===== config.mk =====
export PLATFORM = asap7
export DESIGN_NAME = ram_loader
export DESIGN_NICKNAME = d
export VERILOG_FILES = /design/src/rtl/ram_loader_pkg.sv /design/src/rtl/ram_loader.sv
export SDC_FILE = /design/constraint.sdc
export NUM_CORES = 1
export LEC_CHECK = 0
export BUFFER_PORTS_ARGS = -buffer_cell BUFx2_ASAP7_75t_R
export CAP_MARGIN = 40
export CORE_ASPECT_RATIO = 0.7
export CORE_UTILIZATION = 50
export CORNER = WC
export DETAILED_ROUTE_END_ITERATION = 12
export PLACE_DENSITY = 0.75
export SLEW_MARGIN = 20
export SYNTH_ARGS = -nofsm -noshare
export SYNTH_HDL_FRONTEND = slang
export SYNTH_SLANG_ARGS = --single-unit

===== constraint.sdc =====
# times in ps, capacitances in fF
create_clock -name clk -period 410 [get_ports clk]
set_clock_uncertainty 15 [all_clocks]
set_input_delay 82 -clock clk [delete_from_list [all_inputs] [get_ports clk]]
set_output_delay 82 -clock clk [all_outputs]
set_load 2 [all_outputs]

===== src/rtl/ram_loader_pkg.sv =====
// Shared types and constants for the boot-time RAM loader.
package ram_loader_pkg;

  localparam int unsigned DATA_W = 8;
  localparam int unsigned ADDR_W = 8;

  // A length header of zero requests a full 2**ADDR_W byte image.
  localparam bit LEN_ZERO_MEANS_FULL = 1'b1;

  typedef enum logic [2:0] {
    IDLE,
    HDR,
    DATA,
    WRITE,
    CSUM,
    FIN
  } loader_state_t;

endpackage


===== src/rtl/ram_loader.sv =====
// Boot-time program loader: takes a length-prefixed byte stream and writes
// the payload into the 8-bit RAM, holding the CPU off the bus until done.
// Optional trailing checksum byte enabled by defining RAM_LOADER_CHECKSUM_EN.
module ram_loader #(
  parameter int unsigned DATA_W    = ram_loader_pkg::DATA_W,
  parameter int unsigned ADDR_W    = ram_loader_pkg::ADDR_W,
  parameter int unsigned BASE_ADDR = 0
) (
  input  logic              clk,
  input  logic              rst_n,
  input  logic              start,
  input  logic [DATA_W-1:0] in_data,
  input  logic              in_valid,
  output logic              in_ready,
  output logic [ADDR_W-1:0] ram_addr,
  output logic [DATA_W-1:0] ram_data,
  output logic              ram_wm,
  output logic              ram_wb,
  output logic              bus_oe,
  output logic              cpu_hold,
  output logic              busy,
  output logic              done,
  output logic              error
);
  import ram_loader_pkg::*;

  // Count and pointer carry one extra bit so a full-depth image fits.
  localparam int unsigned CW = ADDR_W + 1;

  loader_state_t     state_q, state_d;
  logic [CW-1:0]     cnt_q, cnt_d;
  logic [CW-1:0]     ptr_q, ptr_d;
  logic [ADDR_W-1:0] addr_d;
  logic [DATA_W-1:0] data_d;
  logic              done_d;
  logic              hold_d;
  logic              error_d;
  logic              hs;

`ifdef RAM_LOADER_CHECKSUM_EN
  logic [DATA_W-1:0] sum_q, sum_d;
`endif

  assign hs     = in_valid & in_ready;
  // The loader only ever writes RAM; it never asks RAM to drive the bus.
  assign ram_wb = 1'b0;

  // Next-state and next-register-value logic for the load sequence.
  always_comb begin
    // NOTE: every signal gets a default before the case so no path can infer a latch.
    state_d = state_q;
    cnt_d   = cnt_q;
    ptr_d   = ptr_q;
    addr_d  = ram_addr;
    data_d  = ram_data;
    done_d  = done;
    hold_d  = cpu_hold;
    error_d = error;
`ifdef RAM_LOADER_CHECKSUM_EN
    sum_d   = sum_q;
`endif
    unique case (state_q)
      IDLE: begin
        if (start) begin
          state_d = HDR;
          done_d  = 1'b0;
          error_d = 1'b0;
          hold_d  = 1'b1;
`ifdef RAM_LOADER_CHECKSUM_EN
          sum_d   = '0;
`endif
        end
      end
      HDR: begin
        if (hs) begin
          if (LEN_ZERO_MEANS_FULL && in_data == '0) cnt_d = CW'(1) << ADDR_W;
          else                                      cnt_d = CW'(in_data);
          ptr_d   = '0;
          state_d = DATA;
`ifdef RAM_LOADER_CHECKSUM_EN
          sum_d   = sum_q + in_data;
`endif
        end
      end
      DATA: begin
        if (hs) begin
          data_d  = in_data;
          addr_d  = ADDR_W'(CW'(BASE_ADDR) + ptr_q);
          state_d = WRITE;
`ifdef RAM_LOADER_CHECKSUM_EN
          sum_d   = sum_q + in_data;
`endif
        end
      end
      WRITE: begin
        ptr_d = ptr_q + CW'(1);
        cnt_d = cnt_q - CW'(1);
        if (cnt_q == CW'(1)) begin
`ifdef RAM_LOADER_CHECKSUM_EN
          state_d = CSUM;
`else
          state_d = FIN;
`endif
        end else begin
          state_d = DATA;
        end
      end
`ifdef RAM_LOADER_CHECKSUM_EN
      CSUM: begin
        if (hs) begin
          // The trailing byte makes the whole stream sum to zero when intact.
          if (DATA_W'(sum_q + in_data) == '0) begin
            state_d = FIN;
          end else begin
            state_d = IDLE;
            error_d = 1'b1;
          end
        end
      end
`endif
      FIN:     state_d = IDLE;
      default: state_d = IDLE;
    endcase
    // Releasing the CPU happens only on a successful finish.
    if (state_d == FIN) begin
      done_d = 1'b1;
      hold_d = 1'b0;
    end
  end

  // State, counters and registered outputs; outputs follow the next state.
  always_ff @(posedge clk or negedge rst_n) begin
    if (!rst_n) begin
      state_q  <= IDLE;
      cnt_q    <= '0;
      ptr_q    <= '0;
      in_ready <= 1'b0;
      ram_addr <= ADDR_W'(BASE_ADDR);
      ram_data <= '0;
      ram_wm   <= 1'b0;
      bus_oe   <= 1'b0;
      cpu_hold <= 1'b1;
      busy     <= 1'b0;
      done     <= 1'b0;
    end else begin
      // NOTE: non-blocking assignments so every register updates from pre-edge values.
      state_q  <= state_d;
      cnt_q    <= cnt_d;
      ptr_q    <= ptr_d;
      in_ready <= (state_d == HDR) || (state_d == DATA) || (state_d == CSUM);
      ram_addr <= addr_d;
      ram_data <= data_d;
      ram_wm   <= (state_d == WRITE);
      bus_oe   <= (state_d == WRITE);
      cpu_hold <= hold_d;
      busy     <= (state_d == HDR) || (state_d == DATA) ||
                  (state_d == WRITE) || (state_d == CSUM);
      done     <= done_d;
    end
  end

`ifdef RAM_LOADER_CHECKSUM_EN
  // Running checksum and sticky failure flag.
  always_ff @(posedge clk or negedge rst_n) begin
    if (!rst_n) begin
      sum_q <= '0;
      error <= 1'b0;
    end else begin
      sum_q <= sum_d;
      error <= error_d;
    end
  end
`else
  assign error = 1'b0;
  logic unused_error_d;
  assign unused_error_d = error_d;
`endif

endmodule

* Yosys cells after proc, flatten, opt, wreduce, memory -nomap -nowiden
Cells that the tools add are included.
** Storage, ports and cells
- Register bits after elaboration :: 42
- Logic and storage cells :: 51
** Operators by class
- Bitwise operators :: 1
- Multiplexer cells :: 16
- Add/subtract/negate cells :: 2
- Reductions and logical operators :: 12
- Eq/ne operators :: 10
** Operator list (count)
- $pmux 9 s2 :: 2
- $mux 9 :: 3
- $eq 3x2->1 const B :: 4
- $mux 3 :: 4
- $pmux 3 s4 :: 1
- $add 9x1->9 const B :: 1
- $eq 9x1->1 const B :: 1
- $sub 9x1->9 const B :: 1
- $logic_not 8->1 :: 1
- $eq 3x1->1 const B :: 2
- $eq 3x3->1 const B :: 2
- $mux 1 :: 6
- $reduce_and 2->1 :: 3
- $reduce_bool 2->1 :: 3
- $logic_or 1x1->1 :: 4
- $logic_not 3->1 :: 1
- $ne 2x2->1 const B :: 1
- $and 1x1->1 :: 1

* Longest topological paths before layout
Gate-level depths: netlist of the first run.
- Depth in word-level cells :: 7
- Gate-level depth with buffers :: 8
- Gate-level depth less buffers :: 6

* Worst setup path before layout of the first run
OpenSTA, ideal clock, no wires.
- Kind :: reg2reg
- From :: register state_q[0]
- To :: register cnt_q[3]
- Setup slack :: 11.9 ps
- Clock period less this slack :: 398.1 ps
- Path buffers :: 1
- Arrival time :: 341.8 ps
- Library setup time :: 41.4 ps
- Required time :: 353.6 ps
- Cell stages (with the launch flop) :: 7
- Cell sequence :: DFFASRHQNx1 > INVx5 > NAND2x2 > OR3x1 > BUFx6f > OA211x2 > OAI22x1
** Between the ends
- Cells in the longest elaborated chain, start to end :: 3
- Elaborated cells between the ends (all ways) :: 6
** RTL lines
- start: declaration :: line ram_loader.sv:30 : loader_state_t state_q, state_d;
- start signal: assignment :: line ram_loader.sv:147 : state_q <= state_d;
- $eq 3x1->1 or $eq 3x2->1 (tied branches) :: line ram_loader.sv:62 : unique case (state_q)
- $ne 2x2->1 (no source line) or $reduce_bool 2->1 (tied branches)
- $reduce_and 2->1 (no source line)
- end signal: assignment :: line ram_loader.sv:148 : cnt_q <= cnt_d;
- end: declaration :: line ram_loader.sv:31 : logic [CW-1:0] cnt_q, cnt_d;
Parallel ways exist; a longest one is shown, timed or not.
A chain may end at the register's enable or synchronous reset.

* Final worst setup path of the first run
- From :: register state_q[0]
- To :: register cnt_q[1]
The elaborated chain is that of the path after synthesis.

==> out/metrics.yaml, run 1 <==
status: "finished clean"
ios: 36
core_sq_um: 61.94
design_area_sq_um: 38.78
dp.cells: 351
instances_no_fill: 360
max-cap-violations: 0
hp-class: "in2async"
area_growth_pct: 19.77
synth_top_cell_by_area: "DFFASRHQNx1"
synthXorXnorAreaFrac_pct: 0.4953
dp_hpwl_microns: 487.3
comb_power_share_pct: 52.0
first_iter_violations: 90
ctsLongestPathBuffers: 2
slew_headroom_pct: 64.18
cts.sinks: 41
synth_comb_area_leader: "simple AND/OR/NAND/NOR gates"
yosysMostFrequentCell: "DFFASRHQNx1"
vdd_drop_max_mv: 3.717
synthAdderAreaFrac_pct: 0
cts_inserted_buffers: 5
synthSimpleGateAreaFrac_pct: 20.89
cts_tree: "done"
cp.arrival_ps: 433
final_nets: 324
synth_compound_area_share_pct: 19.90
clkPwrFrac_pct: 10.4
placed_cell_area_sq_um: 37.91
drc: 0
num_vias: 2408
async_flop_share_pct: 100.0
syn_inst: 221
synth_top_area_share_pct: 48.00
internal_power_w: 0.0002796
worst_setup_path_end_kind: "flop"
leakagePower_nw: 364.1
gp_congestion: 0.5582
worst-r2r-cell-count: 5
hold_violations: 0
vias_per_cell: 6.689
critPathSlowestCell: "DFFASRHQNx1"
crit_type: "reg2reg"
postSynthAreaPerCell_sq_um: 0.1465
rsz0062_at_grt: "false"
cp-startpoint: "state_q[0]$_DFF_PN0_"
drv_slew: 0
crit_path_max_incr_delay_ps: 131
period_share_pct: 97.13
power.share.sequential_pct: 37.5
ys_seq_area_share_pct: 48.00
std_cell_rows: 24
regToRegSetupSlack_ps: 12
max_freq_mhz: 2511
dp_slack_ps: 13.14
clk_pin_slew_worst_paths_ps: 59
fin_ws_ps: 11.77
p_switching_w: 0.0001807
drive_above_1_share_pct: 36.86
die_h_microns: 8.733
avgRoutedWirePerCell_microns: 1.711
crit-reg2reg-capture: "cnt_q[1]$_DFFE_PN0P_"
grt_pass1_wl_microns: 991
routed_wl_microns: 616
start_util_pct: 52.28
worstMarginPinSlew_ps: 114.6
synth_cell_types: 40
fp.dieArea_sq_um: 101.5
overflow: 0
yosys_warnings: 1
cp.required_ps: 445
critPathMostFrequentCell: "BUFx2"
finalSetupViolations: 0
r2r_start: "state_q[0]$_DFF_PN0_"
grt_pass1_vias: 2018
period_needed_ps: 398.2
p_per_area_mw_per_mm2: 11880
cp_max_fo: 6
start_kind: "flop"
cts_max_level: 2
synth_area_leaders: "DFFASRHQNx1 48%, OA21x2 4.7%, NAND2x1 4.6%, INVx1 4.2%, AO21x1 3.2%"
crit_end: "cnt_q[1]$_DFFE_PN0P_"
dieWidth_microns: 11.62
port_buffers: 33
grt_start_max_net_pins: 26
syn-cell-area_sq_um: 32.38
cts_root_buffer: "BUFx2"
synth_seq_cells: 41
firstDrtPassIters: 4
clk-insertion-delay-late_ps: 81
cp_cell_sequence: "BUFx2 -> OR3x1 -> BUFx2 -> OA21x2 -> OAI22x1"
synth_common_cells: "41 x DFFASRHQNx1, 31 x INVx1, 17 x NAND2x1, 15 x OA21x2, 12 x AO21x1"
tns_ps: 0
swShare_pct: 39.22
grt_use_total_pct: 7.648
n_antenna_cell: 0
ys.flop_type: "DFFASRHQNx1"
ant_nets: 0
==> worst min path at each step <==
stage,slack (ps),start,endpoint,depth (start not counted)
2_1_floorplan,24,rst_n,cpu_hold$_DFFE_PN1P_,0
3_3_place_gp,67,cnt_q[8]$_DFFE_PN0P_,cnt_q[8]$_DFFE_PN0P_,1
3_5_place_dp,68,cnt_q[8]$_DFFE_PN0P_,cnt_q[8]$_DFFE_PN0P_,1
4_1_cts,10,rst_n,ram_addr[1]$_DFFE_PN0P_,2
5_1_grt,7,in_data[1],cnt_q[1]$_DFFE_PN0P_,3
6_report,9,rst_n,ram_addr[4]$_DFFE_PN0P_,2
==> sequential cells by signal, summed over array words and instances, names as in the netlist, 3 cells and up <==
name and flops:
cnt_q 9, ptr_q 8, ram_addr 8, ram_data 8, state_q 3
==> metal layers <==
| metal | vias up | part of all wire (%) | track usage, % | wire length (microns) |
|---|---|---|---|---|
| M1 | 877 | - | - | - |
| M2 | 1312 | 40 | 20.74 | 246 |
| M3 | 195 | 44 | 12.52 | 268 |
| M4 | 24 | 13 | 2.436 | 81 |
| M5 | 0 | 3.2 | 2.156 | 20 |
| M6 | 0 | 0 | 0 | 0 |
| M7 | - | 0 | 0 | 0 |
==> per-stage QoR <==
step	util, %	total power, W	hold slack, ps
after floorplan	-	0.0003674	24.16
after global placement	61.21	0.0004116	66.96
after detailed placement	61.21	0.0004152	67.76
after CTS	62.36	0.0004610	10.41
after global routing	62.62	0.0004787	6.656
final	62.62	0.0004607	8.775
==> power by group through the flow <==
stage	registers (W)	clock network, W	logic (W)
global route	0.000175	0.0000513	0.000252
floorplan	0.000178	0	0.000189
CTS	0.000173	0.0000482	0.000240
finish	0.000173	0.0000481	0.000240
global placement	0.000175	0	0.000237
detailed placement	0.000176	0	0.000240
==> what timing repair did <==
item,CTS,global route
resized for setup,0,1
hold buffers,1,0
endpoints found under the setup margin,0,5
setup buffers,0,1
hold endpoints to repair,13,0
==> area by class of cell <==
cell class              instances  area (sq um)
inverters                      35         1.691
multi-input cells             129         13.38
flip-flops and latches         41         15.54
repair buffers                 57         4.243
clock buffers                   6        0.5686
tie cells                      43         1.881
fillers                       355         23.15
clock inverters                 1       0.07290
well taps                      48         1.400
==> critical path: cells and delay by family (launching register included) <==
family / cells / cell delay [ps]
compound gates: 2 / 64
simple gates: 1 / 57
flops: 1 / 131
buf+inv: 2 / 101
==> cell families after synthesis <==
logic type                count (synthesis)
and+or+nand+nor                          69
AOI/OAI and AO/OA                        59
buffers and inverters                    49
DFF                                      41
other                                     2
xor gates and xnor gates                  1
==> layout by cell type, fill, tap and decap left out, types with 2 or more instances in the layout <==
cell type	count
AO21x2	4
TIELOx1	2
AOI21x1	4
NAND2x2	2
BUFx2	60
AO21x1	12
NAND2x1	17
INVx4	2
AND3x1	8
AND3x2	2
OA211x2	4
OA21x2	15
OR3x1	9
DFFASRHQNx1	41
NOR2x1	4
AND4x1	4
OAI22x1	4
OAI21x1	9
AO32x1	4
OR4x1	3
AND2x2	11
OR4x2	2
INVx1	31
TIEHIx1	41
(Power assumes the default switching activity.)
==> run 2, diff against run 1 <==
CELL_PAD_IN_SITES_DETAIL_PLACEMENT = 1   (was default)
CELL_PAD_IN_SITES_GLOBAL_PLACEMENT = 1   (was default)
CORE_UTILIZATION = 42   (was 50)
PLACE_DENSITY = default   (was 0.75)
PLACE_DENSITY_LB_ADDON = 0.1   (was default)
==> out/metrics.yaml, run 2 (synthesis results as in run 1) <==
status: "finished clean"
multi_input_area_sq_um: 13.40
tns_ps: 0
leakagePower_nw: 361.0
comb_power_share_pct: 51.7
grt_pass1_vias: 2117
grt_start_max_net_pins: 30
area_growth_pct: 19.59
crit_end: "cnt_q[1]$_DFFE_PN0P_"
port_buffers: 33
n_antenna_cell: 0
m4_length_microns: 52
overflow: 0
cp-startpoint: "state_q[1]$_DFF_PN0_"
clk_pin_slew_worst_paths_ps: 55
worst-r2r-cell-count: 5
swShare_pct: 39.14
ant_nets: 0
firstDrtPassIters: 2
vdd_drop_max_mv: 4.070
p_switching_w: 0.0001796
design_area_sq_um: 38.72
cts.sinks: 41
r2r_start: "state_q[1]$_DFF_PN0_"
gp_congestion: 0.5517
start_util_pct: 44.26
num_vias: 2301
crit-reg2reg-capture: "cnt_q[1]$_DFFE_PN0P_"
slew_headroom_pct: 66.55
final_nets: 321
clk-insertion-delay-late_ps: 80
worstMarginPinSlew_ps: 107.0
ios: 36
cts_tree: "done"
internal_power_w: 0.0002790
total_power_w: 0.0004589
m2_length_microns: 289
std_cell_rows: 26
cts_root_buffer: "BUFx2"
largest_register_ffs: 9
regToRegSetupSlack_ps: 12
avgRoutedWirePerCell_microns: 1.767
drc: 0
worst_setup_path_end_kind: "flop"
clkPwrFrac_pct: 10.4
max_freq_mhz: 2512
period_share_pct: 97.11
p_per_area_mw_per_mm2: 11850
top_register: "cnt_q"
placed_cell_area_sq_um: 37.84
period_needed_ps: 398.2
power.share.sequential_pct: 37.9
rsz0062_at_grt: "false"
cp.arrival_ps: 434
cp.required_ps: 446
hold_violations: 0
vias_per_cell: 6.374
seq_area_sq_um: 15.54
core_sq_um: 73.16
finalSetupViolations: 0
final_common_cell: "BUFx2"
first_iter_violations: 39
crit_type: "reg2reg"
dieWidth_microns: 12.49
drv_slew: 0
drive_above_1_share_pct: 36.57
ctsLongestPathBuffers: 2
hp-class: "in2async"
dp_hpwl_microns: 497.6
fill_cells: 525
grt_use_total_pct: 6.964
dr_wl_m3_microns: 275
start_kind: "flop"
die_h_microns: 9.346
routed_wl_microns: 638
cts_max_level: 2
mostFrequentLayoutCells: "57 x BUFx2, 41 x DFFASRHQNx1, 41 x TIEHIx1, 31 x INVx1, 17 x NAND2x1"
cts_inserted_buffers: 5
max-cap-violations: 0
grt_pass1_wl_microns: 1043
fp.dieArea_sq_um: 116.8
cp_max_fo: 11
-- run 2: changes by cell type in the layout (fill, tap and decap cells not counted), sizes merged --
cell  before  now
BUF       63   60
-- run 2: worst min path at each step --
stage / from / endpoint / slack [ps] / depth (start not counted)
floorplan: rst_n / cpu_hold$_DFFE_PN1P_ / 24 / 0
global placement: cnt_q[8]$_DFFE_PN0P_ / cnt_q[8]$_DFFE_PN0P_ / 68 / 1
detailed placement: cnt_q[8]$_DFFE_PN0P_ / cnt_q[8]$_DFFE_PN0P_ / 68 / 1
CTS: rst_n / ram_data[4]$_DFFE_PN0P_ / 4 / 2
global route: rst_n / ram_data[4]$_DFFE_PN0P_ / 3 / 2
finish: rst_n / busy$_DFF_PN0_ / 7 / 2
-- run 2: per-stage QoR --
step                      cells  util [%]  worst slack [ps]  hold WS [ps]
final                       361     52.93             11.85         6.822
after CTS                   360     52.69             5.492         3.931
after detailed placement    352     51.71             9.989         68.48
after floorplan             262         -             11.86         24.16
after global placement      352     51.71             14.85         67.54
after global routing        361     52.93             1.604         2.855
-- run 2: layout make-up --
| cell class | count | share of cell area, % |
|---|---|---|
| Tie cell | 43 | 4.857 |
| Tap cell | 52 | 3.916 |
| Clock buffer | 6 | 1.468 |
| Inverter | 35 | 4.367 |
| Sequential cell | 41 | 40.14 |
| Clock inverter | 1 | 0.1883 |
| Timing Repair Buffer | 54 | 10.47 |
| Multi-Input combinational cell | 129 | 34.60 |
-- run 2: timing repair --
item	CTS	global route
gates resized for setup	0	2
hold buffers	1	0
setup buffers	0	2
endpoints found under the setup margin	0	7
hold endpoints to repair	12	0
-- run 2: metal layers --
metal,vias to the layer above,track usage (%),part of all wire [%]
M6,0,0,0
M7,-,0,0
M1,871,-,-
M4,23,2.449,8.2
M3,120,12.42,43
M5,0,1.908,3.1
M2,1287,17.52,45
-- run 2: power groups by stage --
| stage | Clock [W] | Sequential, W | Combinational [W] |
|---|---|---|---|
| final | 0.0000476 | 0.000174 | 0.000237 |
| after global routing | 0.0000511 | 0.000176 | 0.000251 |
| after CTS | 0.0000490 | 0.000174 | 0.000239 |
| after detailed placement | 0 | 0.000177 | 0.000239 |
| after global placement | 0 | 0.000176 | 0.000235 |
| after floorplan | 0 | 0.000178 | 0.000189 |
-- run 2: worst max-delay path, cell delays in order, from the launching register on --
cell and delay (ps):
DFFASRHQNx1 109, BUFx2 60, OR3x2 75, BUFx2 48
OA21x2 41, OAI22x1 20
==> run 3, diff against run 2 <==
CTS_CLUSTER_SIZE = 14   (was default)
TNS_END_PERCENT = 1   (was default)
clock period = 350 ps   (was 410 ps; I/O delays follow)
==> out/metrics.yaml, run 3 (synthesis results as in run 1) <==
status: "complete, but fails checks"
violations: "setup timing"
rsz0062_at_grt: "true"
dp_slack_ps: -54.21
std_cell_rows: 26
cts_inserted_buffers: 5
vdd_drop_max_mv: 5.289
worst-r2r-cell-count: 6
start_kind: "flop"
area_growth_pct: 29.27
hold_violations: 0
m4_length_microns: 70
cp-startpoint: "state_q[0]$_DFF_PN0_"
cp.arrival_ps: 437
fin_util_pct: 57.21
grt_use_total_pct: 7.241
n_antenna_cell: 0
tns_ps: -983.8
hp-class: "in2async"
ant_nets: 0
grt_pass1_vias: 2252
cts_tree: "done"
period_needed_ps: 393.6
r2r_start: "state_q[0]$_DFF_PN0_"
finalSetupViolations: 39
grt_pass1_wl_microns: 1076
period_share_pct: 112.5
overflow: 0
slew_headroom_pct: 70.40
fin_ws_ps: -43.58
worst_setup_path_end_kind: "flop"
cp_max_fo: 7
max-cap-violations: 0
m2_length_microns: 290
drv_slew: 0
core_sq_um: 73.16
total_power_w: 0.0005876
dr_wl_m3_microns: 291
die_h_microns: 9.346
ios: 36
fp.dieArea_sq_um: 116.8
final_nets: 357
start_util_pct: 44.26
mostFrequentLayoutCells: "83 x BUFx2, 41 x DFFASRHQNx1, 41 x TIEHIx1, 31 x INVx1, 17 x NAND2x1"
clk_pin_slew_worst_paths_ps: 68
cts.sinks: 41
drive_above_1_share_pct: 44.22
leakagePower_nw: 417.8
vias_per_cell: 6.193
cts_max_level: 2
first_iter_violations: 61
avgRoutedWirePerCell_microns: 1.686
largest_register_ffs: 9
final_common_cell: "BUFx2"
num_vias: 2465
p_per_area_mw_per_mm2: 14040
regToRegSetupSlack_ps: -44
gp_congestion: 0.5447
crit-reg2reg-capture: "cnt_q[6]$_DFFE_PN0P_"
drc: 0
crit_end: "cnt_q[6]$_DFFE_PN0P_"
crit_type: "reg2reg"
routed_wl_microns: 671
worstMarginPinSlew_ps: 94.72
cp.required_ps: 394
ctsLongestPathBuffers: 2
max_freq_mhz: 2541
routed.top_layer: "M5"
dp_hpwl_microns: 521
top_register: "cnt_q"
port_buffers: 33
firstDrtPassIters: 3
dieWidth_microns: 12.49
grt_start_max_net_pins: 29
cts_root_buffer: "BUFx2"
clk-insertion-delay-late_ps: 85
## run 3: cell types whose count changed in the layout (fill, tap and decap cells not counted), sizes merged
cell	before	now
BUF	60	95
INV	36	38
## run 3: worst min-delay path by stage
stage                     slack (ps)            startpoint                    to
after floorplan                   12                 rst_n  cpu_hold$_DFFE_PN1P_
after global placement            67  cnt_q[8]$_DFFE_PN0P_  cnt_q[8]$_DFFE_PN0P_
after detailed placement          68      done$_DFFE_PN0P_      done$_DFFE_PN0P_
after CTS                         10                 rst_n      done$_DFFE_PN0P_
after global routing               6                 rst_n  ptr_q[3]$_DFFE_PN0P_
final                              7                 rst_n    in_ready$_DFF_PN0_
## run 3: timing repair
action / in CTS / in global routing
setup endpoints to repair: 41 / 42
setup buffers: 2 / 1
gates cloned: 0 / 0
pin swaps: 6 / 4
endpoints found under the hold margin: 14 / 0
resized for setup: 10 / 2
hold buffers: 3 / 0
## run 3: metrics by stage
stage                     instance area (sq um)  hold slack [ps]  instances
after floorplan                           34.18            12.16        262
after global placement                    40.42            66.69        384
after detailed placement                  40.42            68.26        384
after CTS                                 41.74            9.987        397
after global routing                      41.86            5.790        398
final                                     41.86            7.323        398
## run 3: worst max-delay path, stage by stage, from the launching register on
cell and delay, ps:
DFFASRHQNx1 138, INVx5 26, NAND2x2 21, OR3x2 70
BUFx3 37, AO32x1 44, INVx1 15
## run 3: power by group
group | switching, W | internal (W)
Sequential | 0.0000287 | 0.000171
Combinational | 0.000161 | 0.000172
Clock | 0.0000398 | 0.0000155
## run 3: area by class of cell
| cell class | instances | area (sq um) |
|---|---|---|
| Multi-Input combinational cell | 129 | 13.49 |
| Sequential cell | 41 | 15.54 |
| Inverter | 35 | 1.691 |
| Clock inverter | 3 | 0.2624 |
| Timing Repair Buffer | 90 | 7.115 |
| Tap cell | 52 | 1.516 |
| Tie cell | 43 | 1.881 |
| Clock buffer | 5 | 0.3645 |
| Fill cell | 569 | 31.30 |
## run 3: per-layer routing
metal / global-route usage (%) / vias to the layer above
M1: - / 944
M2: 19.07 / 1365
M3: 12.44 / 131
M4: 2.554 / 25
M5: 1.656 / 0
M6: 0 / 0
M7: 0 / -
